<file path="src/rtl/parking_gate_controller.sv">
// parking_gate_controller: entrance gate FSM with PIN check, lockout, tailgate block, timeout and occupancy
module parking_gate_controller #(
  parameter int CODE_W = 16,
  parameter logic [CODE_W-1:0] PASSWORD = 16'h5990,
  parameter int MAX_TRIES = 3,
  parameter int TIMEOUT = 64,
  parameter int CAPACITY = 8
) (
  input  logic                                 clk,
  input  logic                                 rst,
  input  logic                                 vehicle_arrival,
  input  logic                                 vehicle_left,
  input  logic                                 vehicle_exit,
  input  logic [CODE_W-1:0]                    code,
  input  logic                                 code_ack,
  output logic                                 gate_open,
  output logic                                 gate_closed,
  output logic                                 wrong_pin_alarm,
  output logic                                 block_alarm,
  output logic                                 full,
  output logic [$clog2(CAPACITY+1)-1:0]        occupancy,
  output logic [$clog2(MAX_TRIES+1)-1:0]       tries
);
  localparam int OCC_W = $clog2(CAPACITY+1);
  localparam int TRY_W = $clog2(MAX_TRIES+1);
  localparam int TMR_W = $clog2(TIMEOUT);
  localparam logic [OCC_W-1:0] CAP = OCC_W'(CAPACITY);
  localparam logic [TRY_W-1:0] TRY_MAX = TRY_W'(MAX_TRIES);
  localparam logic [TMR_W-1:0] TMR_LAST = TMR_W'(TIMEOUT-1);
  typedef enum logic [2:0] {IDLE, WAIT_CODE, OPEN, LOCKOUT, BLOCK} state_t;
  state_t state, state_n;
  logic [TMR_W-1:0] timer, timer_n;
  logic [TRY_W-1:0] tries_n;
  logic [OCC_W-1:0] occ_n;
  logic good, bad, inc;
  assign gate_closed = ~gate_open;
  assign full = occupancy == CAP;
  always_comb begin
    good = code_ack && code == PASSWORD;
    bad = code_ack && code != PASSWORD;
    state_n = state;
    timer_n = '0;
    tries_n = tries;
    case (state)
      IDLE: state_n = vehicle_arrival && !full ? WAIT_CODE : IDLE;
      WAIT_CODE:
        if (!vehicle_arrival) state_n = IDLE;
        else if (good) begin
          state_n = OPEN;
          tries_n = '0;
        end else if (bad) begin
          tries_n = tries + 1'b1;
          state_n = tries_n == TRY_MAX ? LOCKOUT : WAIT_CODE;
        end else if (timer == TMR_LAST) state_n = IDLE;
        else timer_n = timer + 1'b1;
      OPEN: state_n = vehicle_left ? (vehicle_arrival ? BLOCK : IDLE) : OPEN;
      LOCKOUT, BLOCK:
        if (good) begin
          state_n = OPEN;
          tries_n = '0;
        end
      default: state_n = IDLE;
    endcase
    inc = state == OPEN && vehicle_left;
    occ_n = (inc && !vehicle_exit && occupancy != CAP) ? occupancy + 1'b1 :
            (!inc && vehicle_exit && occupancy != '0) ? occupancy - 1'b1 : occupancy;
  end
  always_ff @(posedge clk) begin
    if (rst) begin
      state <= IDLE;
      timer <= '0;
      tries <= '0;
      occupancy <= '0;
      gate_open <= 1'b0;
      wrong_pin_alarm <= 1'b0;
      block_alarm <= 1'b0;
    end else begin
      state <= state_n;
      timer <= timer_n;
      tries <= tries_n;
      occupancy <= occ_n;
      gate_open <= state_n == OPEN;
      wrong_pin_alarm <= state_n == LOCKOUT;
      block_alarm <= state_n == BLOCK;
    end
  end
endmodule

</file>
<file path="config.mk">
export PLATFORM = ihp-sg13g2
export DESIGN_NAME = parking_gate_controller
export DESIGN_NICKNAME = d
export VERILOG_FILES = /design/src/rtl/parking_gate_controller.sv
export SDC_FILE = /design/constraint.sdc
export NUM_CORES = 1
export LEC_CHECK = 0
export BUFFER_PORTS_ARGS = -buffer_cell sg13g2_buf_2
export CAP_MARGIN = 20
export CORE_ASPECT_RATIO = 1.1
export CORE_UTILIZATION = 40
export CTS_CLUSTER_DIAMETER = 50
export DETAILED_ROUTE_END_ITERATION = 12
export GPL_TIMING_DRIVEN = 0
export PLACE_DENSITY = 0.66
export SLEW_MARGIN = 20
export SYNTH_ARGS = -nofsm -noshare
export SYNTH_HDL_FRONTEND = slang
export SYNTH_SLANG_ARGS = --single-unit
</file>
<file path="constraint.sdc">
create_clock -name clk -period 1.05 [get_ports clk]
set_input_delay 0.105 -clock clk [delete_from_list [all_inputs] [get_ports clk]]
set_output_delay 0.105 -clock clk [all_outputs]
set_load 0.02 [all_outputs]
</file>
<file path="ihp-sg13g2_excerpts/config.mk">
# Some lines of ihp-sg13g2/config.mk
# The design's config.mk overrides what is set with ?=.
export DONT_USE_CELLS += \
sg13g2_lgcp_1 \
sg13g2_sighold \
sg13g2_slgcp_1 \
sg13g2_dfrbp_2
export MIN_ROUTING_LAYER    ?= Metal2
export MAX_ROUTING_LAYER    ?= Metal5
</file>
<file path="ihp-sg13g2_excerpts/tech.lef">
# Some lines of ihp-sg13g2/lef/sg13g2_tech.lef
LAYER Metal2
  TYPE ROUTING ;
  DIRECTION VERTICAL ;
  PITCH 0.48 ;
  WIDTH 0.20 ;
END Metal2
LAYER Metal3
  TYPE ROUTING ;
  DIRECTION HORIZONTAL ;
  PITCH 0.42 ;
  WIDTH 0.20 ;
END Metal3
LAYER Metal4
  TYPE ROUTING ;
  DIRECTION VERTICAL ;
  PITCH 0.48 ;
  WIDTH 0.20 ;
END Metal4
LAYER Metal5
  TYPE ROUTING ;
  DIRECTION HORIZONTAL ;
  PITCH 0.42 ;
  WIDTH 0.20 ;
END Metal5
# Some lines of ihp-sg13g2/lef/sg13g2_stdcell.lef
SITE CoreSite
  CLASS CORE ;
  SIZE 0.48 BY 3.78 ;
END CoreSite
</file>
<file path="ihp-sg13g2_excerpts/setRC.tcl">
# Some lines of ihp-sg13g2/setRC.tcl
# Resistance in kohm and capacitance in pF, per um of wire. Final timing uses extracted values instead.
set_layer_rc -layer Metal2 -resistance 2.53519E-03 -capacitance 1.69121E-04
set_layer_rc -layer Metal3 -resistance 1.54329E-03 -capacitance 1.82832E-04
set_layer_rc -layer Metal4 -resistance 6.31424E-04 -capacitance 1.66454E-04
set_layer_rc -layer Metal5 -resistance 6.84051E-04 -capacitance 8.57431E-05
set_wire_rc -signal -resistance 2.07259E-03 -capacitance 1.73072E-04
set_wire_rc -clock -resistance 2.48603E-03 -capacitance 1.44812E-04
</file>
<file path="ihp-sg13g2_excerpts/cells.lib">
/* Excerpt of the cell library that the flow read, with its values unchanged. Cells: for some kinds
   of gate, the type with the most instances after synthesis (run 1). It also covers part of the
   worst setup path after layout (run 1). Delay tables are given for some arcs of that path, cut to
   the rows and columns near its slews and loads. Where several tables fit an arc's edges, the
   slowest sets its delay; tables that set no delay on this path are left out. Other cells,
   attributes and tables are omitted. */
/* ihp-sg13g2/lib/sg13g2_stdcell_typ_1p20V_25C.lib */
library (sg13g2_stdcell_typ_1p20V_25C) {
  delay_model : table_lookup;
  capacitive_load_unit (1,pf);
  leakage_power_unit : "1pW";
  time_unit : "1ns";
  voltage_unit : "1V";
  nom_temperature : 25;
  nom_voltage : 1.2;
  operating_conditions (sg13g2_stdcell_typ_1p20V_25C) {
    process : 1;
    temperature : 25;
    voltage : 1.2;
  }
  lu_table_template (TIMING_DELAY_7x7ds1) {
    variable_1 : input_net_transition;
    variable_2 : total_output_net_capacitance;
  }
  cell (sg13g2_a21o_2) {
    area : 14.5152;
    pin (X) {
      direction : "output";
      function : "((A1*A2)+B1)";
      max_capacitance : 0.6;
      timing () {
        related_pin : "B1";
        timing_sense : positive_unate;
        timing_type : combinational;
        when : "(A1 * !A2)";
        cell_rise (TIMING_DELAY_7x7ds1) {
          index_1 ("0.0966, 0.174");
          index_2 ("0.001, 0.0468, 0.078");
          values ( \
            "0.0929691, 0.166065, 0.209562", \
            "0.116477, 0.192599, 0.236003" \
          );
        }
      }
    }
    pin (A1) {
      direction : "input";
      capacitance : 0.00289873;
    }
    pin (A2) {
      direction : "input";
      capacitance : 0.00289238;
    }
    pin (B1) {
      direction : "input";
      capacitance : 0.00274853;
    }
  }
  cell (sg13g2_a21oi_1) {
    area : 9.072;
    cell_leakage_power : 114.477;
    pin (Y) {
      direction : "output";
      function : "!((A1*A2)+B1)";
      max_capacitance : 0.3;
    }
    pin (A1) {
      direction : "input";
      capacitance : 0.00301392;
    }
    pin (A2) {
      direction : "input";
      capacitance : 0.00304949;
    }
    pin (B1) {
      direction : "input";
      capacitance : 0.00287829;
    }
  }
  cell (sg13g2_a221oi_1) {
    area : 14.5152;
    pin (Y) {
      direction : "output";
      function : "!((A1*A2)+(B1*B2)+C1)";
      max_capacitance : 0.3;
      timing () {
        related_pin : "B2";
        timing_sense : negative_unate;
        timing_type : combinational;
        when : "(A1 * !A2 * B1 * !C1)";
        cell_rise (TIMING_DELAY_7x7ds1) {
          index_1 ("0.0186, 0.0966, 0.174, 0.3294");
          index_2 ("0.001, 0.0234");
          values ( \
            "0.107336, 0.3069", \
            "0.136267, 0.33759", \
            "0.157489, 0.364341", \
            "0.190059, 0.415989" \
          );
        }
      }
    }
    pin (A1) {
      direction : "input";
      capacitance : 0.00296655;
    }
    pin (A2) {
      direction : "input";
      capacitance : 0.00300247;
    }
    pin (B1) {
      direction : "input";
      capacitance : 0.00292453;
    }
    pin (B2) {
      direction : "input";
      capacitance : 0.00302059;
    }
    pin (C1) {
      direction : "input";
      capacitance : 0.0028559;
    }
  }
  cell (sg13g2_and3_1) {
    area : 12.7008;
    pin (X) {
      direction : "output";
      function : "(A*B*C)";
      max_capacitance : 0.3;
      timing () {
        related_pin : "A";
        timing_sense : positive_unate;
        timing_type : combinational;
        cell_rise (TIMING_DELAY_7x7ds1) {
          index_1 ("0.0186, 0.0966, 0.174");
          index_2 ("0.001, 0.0234");
          values ( \
            "0.0899004, 0.165508", \
            "0.1217, 0.197818", \
            "0.144849, 0.222502" \
          );
        }
      }
    }
    pin (A) {
      direction : "input";
      capacitance : 0.00253572;
    }
    pin (B) {
      direction : "input";
      capacitance : 0.00251441;
    }
    pin (C) {
      direction : "input";
      capacitance : 0.00252248;
    }
  }
  cell (sg13g2_buf_2) {
    area : 9.072;
    pin (X) {
      direction : "output";
      function : "A";
      max_capacitance : 0.6;
      timing () {
        related_pin : "A";
        timing_sense : positive_unate;
        timing_type : combinational;
        cell_rise (TIMING_DELAY_7x7ds1) {
          index_1 ("0.0186, 0.0966, 0.174");
          index_2 ("0.001, 0.0468, 0.078");
          values ( \
            "0.0560683, 0.126202, 0.169967", \
            "0.0935084, 0.164723, 0.20844", \
            "0.117733, 0.190429, 0.234213" \
          );
        }
      }
    }
    pin (A) {
      direction : "input";
      capacitance : 0.00261926;
    }
  }
  cell (sg13g2_dfrbpq_1) {
    area : 48.9888;
    cell_leakage_power : 510.516;
    pin (Q) {
      direction : "output";
      function : "IQ";
      max_capacitance : 0.3;
      timing () {
        related_pin : "CLK";
        timing_sense : non_unate;
        timing_type : rising_edge;
        cell_rise (TIMING_DELAY_7x7ds1) {
          index_1 ("0.0186, 0.0966, 0.174");
          index_2 ("0.001, 0.0234");
          values ( \
            "0.156312, 0.221556", \
            "0.193883, 0.259702", \
            "0.219552, 0.28525" \
          );
        }
      }
    }
    pin (CLK) {
      direction : "input";
      capacitance : 0.00276968;
    }
    pin (D) {
      direction : "input";
      capacitance : 0.00141962;
    }
    pin (RESET_B) {
      direction : "input";
      capacitance : 0.00508666;
    }
    ff (IQ,IQN) {
      clear : "RESET_B'";
      clocked_on : "CLK";
      next_state : "D";
    }
  }
  cell (sg13g2_nand3_1) {
    area : 9.072;
    pin (Y) {
      direction : "output";
      function : "!(A*B*C)";
      max_capacitance : 0.3;
      timing () {
        related_pin : "B";
        timing_sense : negative_unate;
        timing_type : combinational;
        cell_fall (TIMING_DELAY_7x7ds1) {
          index_1 ("0.0186, 0.0966, 0.174");
          index_2 ("0.001, 0.0234");
          values ( \
            "0.0533148, 0.188643", \
            "0.0793009, 0.223065", \
            "0.0964369, 0.254611" \
          );
        }
      }
    }
    pin (A) {
      direction : "input";
      capacitance : 0.00287977;
    }
    pin (B) {
      direction : "input";
      capacitance : 0.00300949;
    }
    pin (C) {
      direction : "input";
      capacitance : 0.00297917;
    }
  }
  cell (sg13g2_nor2_1) {
    area : 7.2576;
    cell_leakage_power : 82.9235;
    pin (Y) {
      direction : "output";
      function : "!(A+B)";
      max_capacitance : 0.3;
    }
    pin (A) {
      direction : "input";
      capacitance : 0.00304068;
    }
    pin (B) {
      direction : "input";
      capacitance : 0.00291906;
    }
  }
}
</file>
-- After elaboration in Yosys (flattened, before gate mapping)
Cells that the tools add are included.
- memories kept: 0
- latch bits: 0
- bits in registers: 18
- memory bits (writable): 0
- ROM bits: 0
- shifts and indexed selects: 0
- bitwise gates (word level): 3
- order comparisons: 0
- eq/ne operators: 16
- add/subtract/negate cells: 4
- multiplexer cells: 17
- multipliers: 0
- divide/modulo/power cells: 0
- reductions and logical operators: 18
- operators by type and width (kind ; count):
    $mux 3 ; 7
    $eq 16x15->1 const B ; 1
    $ne 16x15->1 const B ; 1
    $eq 3x2->1 const B ; 4
    $pmux 3 s4 ; 1
    $mux 2 ; 5
    $logic_and 1x1->1 ; 8
    $mux 4 ; 2
    $add 6x1->6 const B ; 1
    $eq 3x3->1 const B ; 2
    $eq 6x6->1 const B ; 1
    $reduce_or 6->1 ; 1
    $add 4x1->4 const B ; 1
    $eq 4x4->1 const B ; 1
    $ne 2x2->1 const B ; 2
    $ne 4x4->1 const B ; 1
    $pmux 2 s2 ; 1
    $reduce_and 4->1 ; 1
    $reduce_bool 2->1 ; 2
    $reduce_bool 4->1 ; 1
    $sub 4x1->4 const B ; 1
    $eq 3x1->1 const B ; 1
    $logic_not 1->1 ; 3
    $logic_not 3->1 ; 1
    6 further kinds ; 8

-- Longest topological paths before layout
Gate-level depths: netlist (run 1).
- depth in word-level cells: 8
- mapped depth: 6
- mapped depth without buffers: 5

-- Worst setup path before layout (run 1)
Ideal clock, no wire load.
- path type: flip-flop to flip-flop
- from: register occupancy[2]
- to: register gate_open
- arrival: 909 ps
- stages on the path, launching flop included: 7
- period minus slack after synthesis: 1026 ps
- setup time: 118 ps
- slack: 24 ps
- data required time: 932 ps
- path through: dfrbpq_1 buf_2 nor2_1 nand3_1 a221oi_1 a21o_2 and3_1
- longest elaborated chain between the ends: 6
- RTL lines (item ; line ; source):
    from (decl) ; 21 ; output logic [$clog2(CAPACITY+1)-1:0] occupancy,
    from (signal assigned) ; 81 ; occupancy <= occ_n;
    $eq 4x4->1 ; 37 ; assign full = occupancy == CAP;
    $logic_not 1->1 ; 45 ; IDLE: state_n = vehicle_arrival && !full ? WAIT_CODE : IDLE;
    $logic_and 1x1->1 ; 45 ;
    $mux 1 ; 45 ;
    $pmux 3 s4 ; 44 ; case (state)
    $eq 3x2->1 ; 82 ; gate_open <= state_n == OPEN;
    to (signal assigned) ; 74 ; gate_open <= 1'b0;
    to (signal assigned) ; 82 ;
    to (decl) ; 16 ; output logic gate_open,
Every way passes these cells.
A chain may end at the register's enable or synchronous reset.

-- Worst setup path in the final report (run 1)
- from: register occupancy[3]
- to: register gate_open
The elaborated chain is that of the path after synthesis.

-- Use of the excerpt's cells after synthesis (run 1)
- instances and area (cell ; count ; total area (sq um)):
    dfrbpq_1 ; 17 ; 832.8
    nor2_1 ; 15 ; 108.9
    a21oi_1 ; 9 ; 81.6
    nand3_1 ; 3 ; 27.2
    a221oi_1 ; 2 ; 29.0
    and3_1 ; 2 ; 25.4
    a21o_2 ; 1 ; 14.5
    buf_2 ; 1 ; 9.1
    types not in the excerpt (20) ; 75 ; 765.6
    total ; 125 ; 1894.1

-- Worst setup path after layout (run 1), arc by arc
Extracted parasitics: loads include the wires, and delays are computed at the effective capacitance, not at the whole load.
- path type: flip-flop to flip-flop
- launch clock arrival: 0.1963 ns
- arc by arc (cell ; timing arc ; transitions ; wire delay to the input (ns) ; input slew (ns) ; load capacitance (pF) ; arc delay (ns) ; output arrival (ns)):
    dfrbpq_1 ; CLK->Q ; rise->rise ; 0.0000 ; 0.0569 ; 0.0136 ; 0.2114 ; 0.4078
    buf_2 ; A->X ; rise->rise ; 0.0002 ; 0.0638 ; 0.0361 ; 0.1314 ; 0.5393
    nand3_1 ; B->Y ; rise->fall ; 0.0011 ; 0.0832 ; 0.0128 ; 0.1498 ; 0.6903
    a221oi_1 ; B2->Y ; fall->rise ; 0.0002 ; 0.1286 ; 0.0050 ; 0.1817 ; 0.8722
    a21o_2 ; B1->X ; rise->rise ; 0.0000 ; 0.1356 ; 0.0160 ; 0.1292 ; 1.0014
    and3_1 ; A->X ; rise->rise ; 0.0002 ; 0.0578 ; 0.0056 ; 0.1213 ; 1.1229
- arrival: 1.1230 ns
- data required time: 1.1267 ns
- slack: 0.0038 ns

==> results of run 1 <==
-- report_power, final --
group          internal, mW  switching [mW]
clock                 0.103           0.159
sequential            0.878         0.00400
combinational        0.0495          0.0538
total                  1.03           0.217
-- metal layers --
metal	vias up	wire (µm)	track usage, %
Metal1	614	-	-
Metal2	507	2780	16.9
Metal3	46	1510	7.28
Metal4	0	215	0
Metal5	-	0	0
-- registers in the layout, summed over array words and instances (netlist names) --
signal / cells
block_alarm: 1
gate_open: 1
occupancy: 4
state: 2
timer: 6
tries: 2
wrong_pin_alarm: 1
-- tightest hold or removal path: stages --
cell     delay (ns)
buf_2          0.07
nand2_1        0.04
a21oi_1        0.05
-- layout by cell type (no fill, tap or decap), types with 3 or more instances in the layout --
| cell type | synthesis | final |
|---|---|---|
| buf_1 | 1 | 34 |
| nor3_2 | 1 | 4 |
| nand2b_1 | 6 | 4 |
| dfrbpq_1 | 17 | 8 |
| a21oi_1 | 9 | 9 |
| buf_8 | 0 | 3 |
| dfrbpq_2 | 0 | 9 |
| nor2_2 | 0 | 5 |
| a22oi_1 | 3 | 3 |
| inv_1 | 9 | 11 |
| buf_2 | 1 | 38 |
| and2_1 | 3 | 3 |
| a21o_1 | 3 | 3 |
| nand4_1 | 4 | 4 |
| o21ai_1 | 4 | 4 |
| tiehi | 1 | 17 |
| nor2b_1 | 7 | 6 |
| nand3_1 | 3 | 3 |
| or2_1 | 3 | 3 |
| nor3_1 | 8 | 5 |
| nor4_2 | 4 | 5 |
| nor2_1 | 15 | 10 |
| xnor2_1 | 4 | 4 |
| nand2_1 | 8 | 8 |
-- timing repair --
| item | in CTS | in global routing |
|---|---|---|
| pin swaps | 13 | 11 |
| resized for setup | 20 | 12 |
| endpoints found under the setup margin | 14 | 17 |
| setup buffers | 14 | 20 |
| hold buffers | 0 | 0 |
-- synthesized netlist by cell type (3+ instances only) --
library cell | count | area share, %
dfrbpq_1 | 17 | 44
nor2_1 | 15 | 5.7
a21oi_1 | 9 | 4.3
inv_1 | 9 | 2.6
nand2_1 | 8 | 3.1
nor3_1 | 8 | 3.8
nor2b_1 | 7 | 3.4
nand2b_1 | 6 | 2.9
nand4_1 | 4 | 2.3
nor4_2 | 4 | 4.6
o21ai_1 | 4 | 1.9
xnor2_1 | 4 | 3.1
a21o_1 | 3 | 2.0
a22oi_1 | 3 | 1.7
and2_1 | 3 | 1.4
nand3_1 | 3 | 1.4
or2_1 | 3 | 1.4
-- kinds of logic (layout without fill, tap and decap cells) --
| logic type | Yosys count | in the layout |
|---|---|---|
| AND/OR/NAND/NOR | 67 | 67 |
| other | 1 | 17 |
| multiplexers | 1 | 1 |
| buffers and inverters | 11 | 88 |
| XOR/XNOR | 6 | 6 |
| AO/OA/AOI/OAI | 22 | 22 |
| flip-flops | 17 | 17 |
-- stage by stage --
step | hold slack, ns | setup slack [ns] | total power, mW | cells | util, %
floorplan | 0.215 | 0.0235 | 0.938 | 141 | -
global placement | 0.288 | -0.0742 | 0.976 | 173 | 51.8
detailed placement | 0.301 | -0.130 | 0.979 | 178 | 52.6
CTS | 0.0997 | -0.0211 | 1.24 | 199 | 58.5
global route | 0.105 | -0.0950 | 1.29 | 218 | 62.4
finish | 0.107 | 0.00378 | 1.25 | 218 | 62.4
-- final timing paths --
check | cells past startpoint | to | slack (ns)
setup / recovery | 5 | gate_open$_SDFF_PP0_ | 0.004
hold / removal | 3 | block_alarm$_SDFF_PP0_ | 0.11
setup reg to reg | 5 | gate_open$_SDFF_PP0_ | 0.004
hold reg to reg | 2 | timer[5]$_SDFF_PP0_ | 0.32
-- final cells by class --
| type | count | share of cell area (%) |
|---|---|---|
| buffer | 1 | 0.262 |
| clock buffer | 5 | 1.64 |
| sequential | 17 | 30.6 |
| clock inverter | 3 | 0.589 |
| multi-input combinational | 96 | 38.0 |
| inverter | 9 | 1.83 |
| timing repair buffer | 70 | 22.5 |
| tie | 17 | 4.45 |
==> impl_results.md, run 1 <==
* WP data required at 1.13 ns
* Post-synthesis mux area share at 0.958%
* Sequential area share after synthesis at 44.0%
* XOR/XNOR Fraction of Synth Area at 4.60%
* CTS tree: built
* Crit path capture type: flop
* Ys flop type: dfrbpq_1
* Area growth from synthesis to layout at 46.3%
* Routed Antenna Nets at 0
* Setup TNS at 0 ns
* GRT Total Usage at 5.76%
* First-pass detailed-route iteration total at 4
* Hpwl dp at 3110 µm
* Worst setup SP type: flop
* CP max-delay cell: dfrbpq_1
* Synth warn at 1
* Input/output buffers at 32
* # DRC at 0
* H-tree depth at 2
* Synth cell types at 28
* RSZ-0062 raised after global routing: true
* Simple-gate share of the synthesized area at 34.4%
* Max Freq at 956 MHz
* Inserted Clock Buffers at 5
* Worst hold path type: input pin to flop
* Routed wire length at 4500 µm
* DP Area at 2340 µm²
* Pwr/cell area at 450 nW/µm²
* CP max stage delay at 0.21 ns
* Pins over their fanout limit at 0
* CP Max Fanout at 8
* Final net count at 239
* Vias/cell at 5.35
* Status: completed
* Lkg Pwr at 115 nW
* Design area at 2770 µm²
* Max_slew headroom at 85.5%
* Die W at 101 µm
* Min cycle time layout at 1.05 ns
* Share of cells above drive strength 1 at 32.1%
* Main combinational cell family by area after synthesis: simple AND/OR/NAND/NOR gates
* Peak VDD IR at 4.30 mV
* Register area at 849 µm²
* Avg Cell Area, Syn at 15.2 µm²
* Mapped Area at 1890 µm²
* Post-synthesis compound-gate area fraction at 12.3%
* Initial antenna violation count at 0
* Endpoints failing setup at 0
* Post-DR wirelength/cell at 20.7 µm
* DR iter-0 viols at 72
* Largest net degree at the start of global routing at 9
* R2R Path Start: occupancy[3]$_SDFFE_PP0P_
* Clock-pin slew on the worst setup and hold paths at 0.06 ns
* Clock Latency Late Sink at 0.21 ns
* CP delay by family, top: compound AO/OA/AOI/OAI gates
* CP Data Arrival Time at 1.12 ns
* Multi-input combinational cell area at 1050 µm²
* Layout Skew at 0.0140 ns
* Fill cells at 261
* Hold Vio Cnt, Final at 0
* Number of global-route vias before repair at 1113
* Root Buffer: buf_2
* Die H at 107 µm
* Pins over their slew limit at 0
* Rows at 18
* Max Cap Viol at 0
* Io pins at 33
* Clk sinks at 17
* Fin crit share at 99.6%
* Core Box Area at 4440 µm²
* Total gr overflow at 0
* Antenna diodes at 0
* Least-Margin Pin Slew at 0.363 ns
* Cells along the critical path: buf_2 -> nand3_1 -> a221oi_1 -> a21o_2 -> and3_1
* HP Start: vehicle_arrival
* # Taps at 0
* Die area at 10800 µm²
* Initial Utilization at 42.6%
* Synth Instances at 125
* Buf/Inv on CP at 1
* GPL Wtd Cong at 0.452
* CP Launch Point: occupancy[3]$_SDFFE_PP0P_
* Total number of vias at 1167
* Global-route wire length before repair at 6650 µm
* Critical path class: flop to flop
* Yosys reg bits at 17
* Clock Path Buffers at 2
(Power assumes the default switching activity.)
==> inputs of run 2 (changes only) <==
CTS_BUF_LIST = sg13g2_buf_4 sg13g2_buf_8 sg13g2_buf_16   (was unset)
==> run 2 against run 1 <==
Compared with the run above:
- core utilization down 0.82 points
- maximum frequency grew 3.5%
- sequential power grew 0.6%
- clock-buffer cell count unchanged
- largest power group unchanged
==> impl_results.md, run 2 (synthesized netlist as in run 1, its figures left out) <==
* Die W at 101 µm
* Hold Vio Cnt, Final at 0
* CTS tree: built
* H-tree depth at 2
* Routed wire length at 4250 µm
* R2R Path Start: occupancy[2]$_SDFFE_PP0P_
* Initial antenna violation count at 0
* Routed wl Metal4 at 135 µm
* Commonest cells after routing, fill and taps aside: buf_2 (33), buf_1 (25), tiehi (17), inv_1 (11), nor2_1 (10)
* Pins over their fanout limit at 0
* Io pins at 33
* GRT Total Usage at 5.56%
* Overall power at 1.33 mW
* Fin crit share at 96.2%
* Least-Margin Pin Slew at 0.373 ns
* Input/output buffers at 32
* Max reg flops at 6
* Clock-pin slew on the worst setup and hold paths at 0.04 ns
* Area growth from synthesis to layout at 44.3%
* Total number of vias at 1129
* Layout Skew at 0.00646 ns
* CP delay by family, top: simple AND/OR/NAND/NOR gates
* Buf/Inv on CP at 2
* Metal3 routed WL at 1490 µm
* WP depth at 7
* Root Buffer: buf_4
* Multi-input combinational cell area at 1060 µm²
* DR iter-0 viols at 67
* Setup TNS at 0 ns
* Total gr overflow at 0
* Clock Path Buffers at 2
* CTS Hold Bufs at 0
* Share of cells above drive strength 1 at 34.0%
* Crit path setup slack, layout at 0.0395 ns
* CP Max Fanout at 8
* Status: completed
* DP Worst Slack at -0.130 ns
* Worst hold path type: input pin to flop
* Rows at 18
* CP max-delay cell: dfrbpq_2
* Commonest non-fill, non-tap cell in the layout: buf_2
* Fill cells at 265
* Max Cap Viol at 0
* Global-route wire length before repair at 6500 µm
* Endpoints failing setup at 0
* Worst setup SP type: flop
* Core Box Area at 4440 µm²
* Crit path capture type: flop
* GPL Wtd Cong at 0.452
* Peak VDD IR at 4.33 mV
* Lkg Pwr at 117 nW
* Pwr/cell area at 487 nW/µm²
* Depth of the most critical reg-to-reg path at 7
* CP Data Arrival Time at 1.08 ns
* Clock Latency Late Sink at 0.19 ns
* Number of global-route vias before repair at 1099
* Clk sinks at 17
* Routed Antenna Nets at 0
* # DRC at 0
* Pins over their slew limit at 0
* Hpwl dp at 3110 µm
* Initial Utilization at 42.6%
* RSZ-0062 raised after global routing: true
* Critical path class: flop to flop
* Max_slew headroom at 85.1%
* First-pass detailed-route iteration total at 4
* Hold_ws at 0.121 ns
* Min cycle time layout at 1.01 ns
* End of the critical path: gate_open$_SDFF_PP0_
* Vias/cell at 5.40
* Cells along the critical path: buf_8 -> nor2_2 -> nand3_1 -> buf_1 -> a21oi_1 -> a21o_2 -> and3_1
* DRT Metal2 WL at 2620 µm
* Reg-to-reg slack, setup at 0.04 ns
* CP Launch Point: occupancy[2]$_SDFFE_PP0P_
* Largest net degree at the start of global routing at 9
* Register area at 849 µm²
* # Taps at 0
* Final net count at 230
* Largest regs: timer (6), occupancy (4)
* WP data required at 1.12 ns
* Die area at 10800 µm²
* Inserted Clock Buffers at 5
* Max Freq at 990 MHz
* Post-DR wirelength/cell at 20.3 µm
* Antenna diodes at 0
* Largest Register: timer
* Worst r2r dst: gate_open$_SDFF_PP0_
* Die H at 107 µm
* CP max stage delay at 0.20 ns
run 2: cell count changes in the layout (fill, tap and decap cells not counted), sizes merged:
cell | before | now
buf | 76 | 67
run 2: layer usage:
| layer | share of wire, % | GRT usage [%] |
|---|---|---|
| Metal3 | 35 | 7.24 |
| Metal4 | 3.2 | 0 |
| Metal2 | 62 | 16.1 |
| Metal5 | 0 | 0 |
run 2: how the worst min path moves through the flow:
stage	startpoint	to	slack, ns	cells past startpoint
2_1_floorplan	vehicle_arrival	block_alarm$_SDFF_PP0_	0.22	2
4_1_cts	vehicle_arrival	block_alarm$_SDFF_PP0_	0.11	3
5_1_grt	vehicle_arrival	block_alarm$_SDFF_PP0_	0.13	3
3_3_place_gp	timer[5]$_SDFF_PP0_	timer[5]$_SDFF_PP0_	0.29	2
6_report	vehicle_arrival	block_alarm$_SDFF_PP0_	0.12	3
3_5_place_dp	timer[5]$_SDFF_PP0_	timer[5]$_SDFF_PP0_	0.30	2
run 2: power breakdown:
part	internal [mW]	switching, mW	total, mW
logic	0.0484	0.0521	0.101
registers	0.883	0.00445	0.887
clock network	0.183	0.160	0.343
total	1.11	0.216	1.33
run 2: final cells by class:
type / instances / area share, %
Clock buffer: 5 / 2.65
Sequential cell: 17 / 31.1
Timing Repair Buffer: 61 / 20.4
Tie cell: 17 / 4.51
Inverter: 9 / 1.86
Buffer: 1 / 0.265
Multi-Input combinational cell: 96 / 38.6
Clock inverter: 3 / 0.597
run 2: repair_timing:
action                                  CTS  global route
endpoints found under the setup margin   14            17
setup buffers                            13            12
resized for setup                        19            14
hold endpoints to repair                  0             0
pin swaps                                13             8
cloned                                    0             0
run 2: through the flow:
step	cells	utilization, %	instance area, µm²
floorplan	141	-	2010
global placement	173	51.8	2300
detailed placement	178	52.6	2340
CTS	198	59.0	2620
global route	209	61.6	2730
finish	209	61.6	2730
run 2: tightest hold or removal path, delay by kind of cell:
family	cells	cell delay, ns
compound gates	1	0.05
buf+inv	1	0.08
simple gates	1	0.04
==> inputs of run 3 (changes only) <==
MAX_ROUTING_LAYER = Metal4   (was unset)
==> run 3 against run 2 <==
Compared with the run above:
- combinational power about the same
- total power hardly changed
- clock power hardly changed
- maximum frequency barely moved
- clock-buffer cell count unchanged
- largest power group unchanged
- highest routed layer unchanged
==> impl_results.md, run 3 (synthesized netlist as in run 1, its figures left out) <==
* Status: completed
* Post-DR wirelength/cell at 20.3 µm
* Least-Margin Pin Slew at 0.367 ns
* Io pins at 33
* Peak VDD IR at 4.33 mV
* Overall power at 1.33 mW
* Pwr/cell area at 487 nW/µm²
* Cells along the critical path: buf_8 -> nor2_2 -> nand3_1 -> buf_1 -> a21oi_1 -> a21o_2 -> and3_1
* Reg-to-reg slack, setup at 0.04 ns
* Input/output buffers at 32
* Depth of the most critical reg-to-reg path at 7
* Rows at 18
* Pins over their fanout limit at 0
* Worst setup SP type: flop
* H-tree depth at 2
* CP max stage delay at 0.20 ns
* R2R Path Start: occupancy[2]$_SDFFE_PP0P_
* Commonest non-fill, non-tap cell in the layout: buf_2
* Post-layout util at 61.6%
* Gate power share at 7.5%
* Root Buffer: buf_4
* CP Max Fanout at 8
* Fin crit share at 96.1%
* Max_slew headroom at 85.4%
* Die W at 101 µm
* Core Box Area at 4440 µm²
* Pins over their slew limit at 0
* GPL Wtd Cong at 0.561
* Lkg Pwr at 117 nW
* RSZ-0062 raised after global routing: true
* Area growth from synthesis to layout at 44.3%
* Global-route wire length before repair at 6530 µm
* CP Launch Point: occupancy[2]$_SDFFE_PP0P_
* CP max-delay cell: dfrbpq_2
* Max Freq at 991 MHz
* DR iter-0 viols at 50
* Hold Vio Cnt, Final at 0
* Clk sinks at 17
* WP depth at 7
* Total gr overflow at 0
* WP data required at 1.12 ns
* Worst r2r dst: gate_open$_SDFF_PP0_
* Share of cells above drive strength 1 at 34.0%
* Vias/cell at 5.35
* Max reg flops at 6
* Switch Pwr at 0.217 mW
* Die area at 10800 µm²
* Min cycle time layout at 1.01 ns
* Fill cells at 265
* CTS Hold Bufs at 0
* Internal power at 1.11 mW
* Die H at 107 µm
* Largest Register: timer
* Clock Latency Late Sink at 0.19 ns
* Worst hold path type: input pin to flop
* DP Area at 2340 µm²
* GRT Total Usage at 7.74%
* Endpoints failing setup at 0
* Final net count at 230
* Largest regs: timer (6), occupancy (4)
* CP Data Arrival Time at 1.08 ns
* Layout Skew at 0.00659 ns
* Crit path capture type: flop
* Routed wire length at 4240 µm
* Antenna diodes at 0
* Max Cap Viol at 0
* Number of global-route vias before repair at 1104
* CTS tree: built
* # Taps at 0
* Routed Antenna Nets at 0
* Hpwl dp at 3110 µm
* CP delay by family, top: simple AND/OR/NAND/NOR gates
* Initial Utilization at 42.6%
* Commonest cells after routing, fill and taps aside: buf_2 (33), buf_1 (25), tiehi (17), inv_1 (11), nor2_1 (10)
* Seq pwr share at 66.6%
* Inserted Clock Buffers at 5
* Clock Path Buffers at 2
* Initial antenna violation count at 0
* Design area at 2730 µm²
* Hold_ws at 0.121 ns
* Buf/Inv on CP at 2
* Clock-pin slew on the worst setup and hold paths at 0.04 ns
* End of the critical path: gate_open$_SDFF_PP0_
* Critical path class: flop to flop
* # DRC at 0
* Switching fraction of total power at 16.3%
* Total number of vias at 1118
* Clk network pwr share at 25.8%
* Largest net degree at the start of global routing at 9
* First-pass detailed-route iteration total at 4
## run 3: power by group through the flow
| stage | Combinational (mW) | Clock (mW) | Sequential, mW |
|---|---|---|---|
| CTS | 0.0910 | 0.352 | 0.885 |
| floorplan | 0.0435 | 0 | 0.895 |
| detailed placement | 0.0845 | 0 | 0.895 |
| global route | 0.112 | 0.380 | 0.887 |
| finish | 0.100 | 0.344 | 0.887 |
| global placement | 0.0812 | 0 | 0.895 |
## run 3: worst reg2reg max path, delay by kind of cell (launching register included)
kind | cells | stage delay, ns
AND/OR/NAND/NOR | 3 | 0.29
flip-flops | 1 | 0.20
buffers and inverters | 2 | 0.19
AO/OA/AOI/OAI | 2 | 0.20
## run 3: layout make-up
class                   count  area, µm²  area share (%)
inverters                   9       50.8            1.86
multi-input cells          96       1060            38.6
plain buffers               1       7.26           0.265
repair buffers             61        559            20.4
clock buffers               5       72.6            2.65
clock inverters             3       16.3           0.597
flip-flops and latches     17        849            31.1
tie cells                  17        123            4.51
## run 3: worst min-delay path by stage
stage               cells after the start                 from  slack, ns                      to
floorplan                               2      vehicle_arrival       0.22  block_alarm$_SDFF_PP0_
global placement                        2  timer[5]$_SDFF_PP0_       0.29     timer[5]$_SDFF_PP0_
detailed placement                      2  timer[5]$_SDFF_PP0_       0.30     timer[5]$_SDFF_PP0_
CTS                                     3      vehicle_arrival       0.11  block_alarm$_SDFF_PP0_
global route                            3      vehicle_arrival       0.13  block_alarm$_SDFF_PP0_
finish                                  3      vehicle_arrival       0.12  block_alarm$_SDFF_PP0_
## run 3: per-stage QoR
| step | setup slack, ns | setup TNS [ns] | instances |
|---|---|---|---|
| 3_5_place_dp | -0.130 | -1.30 | 178 |
| 6_report | 0.0405 | 0 | 209 |
| 2_1_floorplan | 0.0235 | 0 | 141 |
| 3_3_place_gp | -0.0742 | -0.393 | 173 |
| 4_1_cts | -0.0163 | -0.0418 | 198 |
| 5_1_grt | -0.0448 | -0.150 | 209 |
## run 3: per-layer routing
| metal | wire, µm | up-vias | track usage, % |
|---|---|---|---|
| Metal1 | - | 599 | - |
| Metal2 | 2660 | 486 | 16.2 |
| Metal3 | 1460 | 33 | 7.21 |
| Metal4 | 118 | 0 | 0 |
| Metal5 | 0 | - | - |
## run 3: what timing repair did
action	4_1_cts	5_1_grt
setup buffers	13	12
pin swaps	13	8
gates resized for setup	19	14
cloned	0	0
endpoints found under the setup margin	14	17
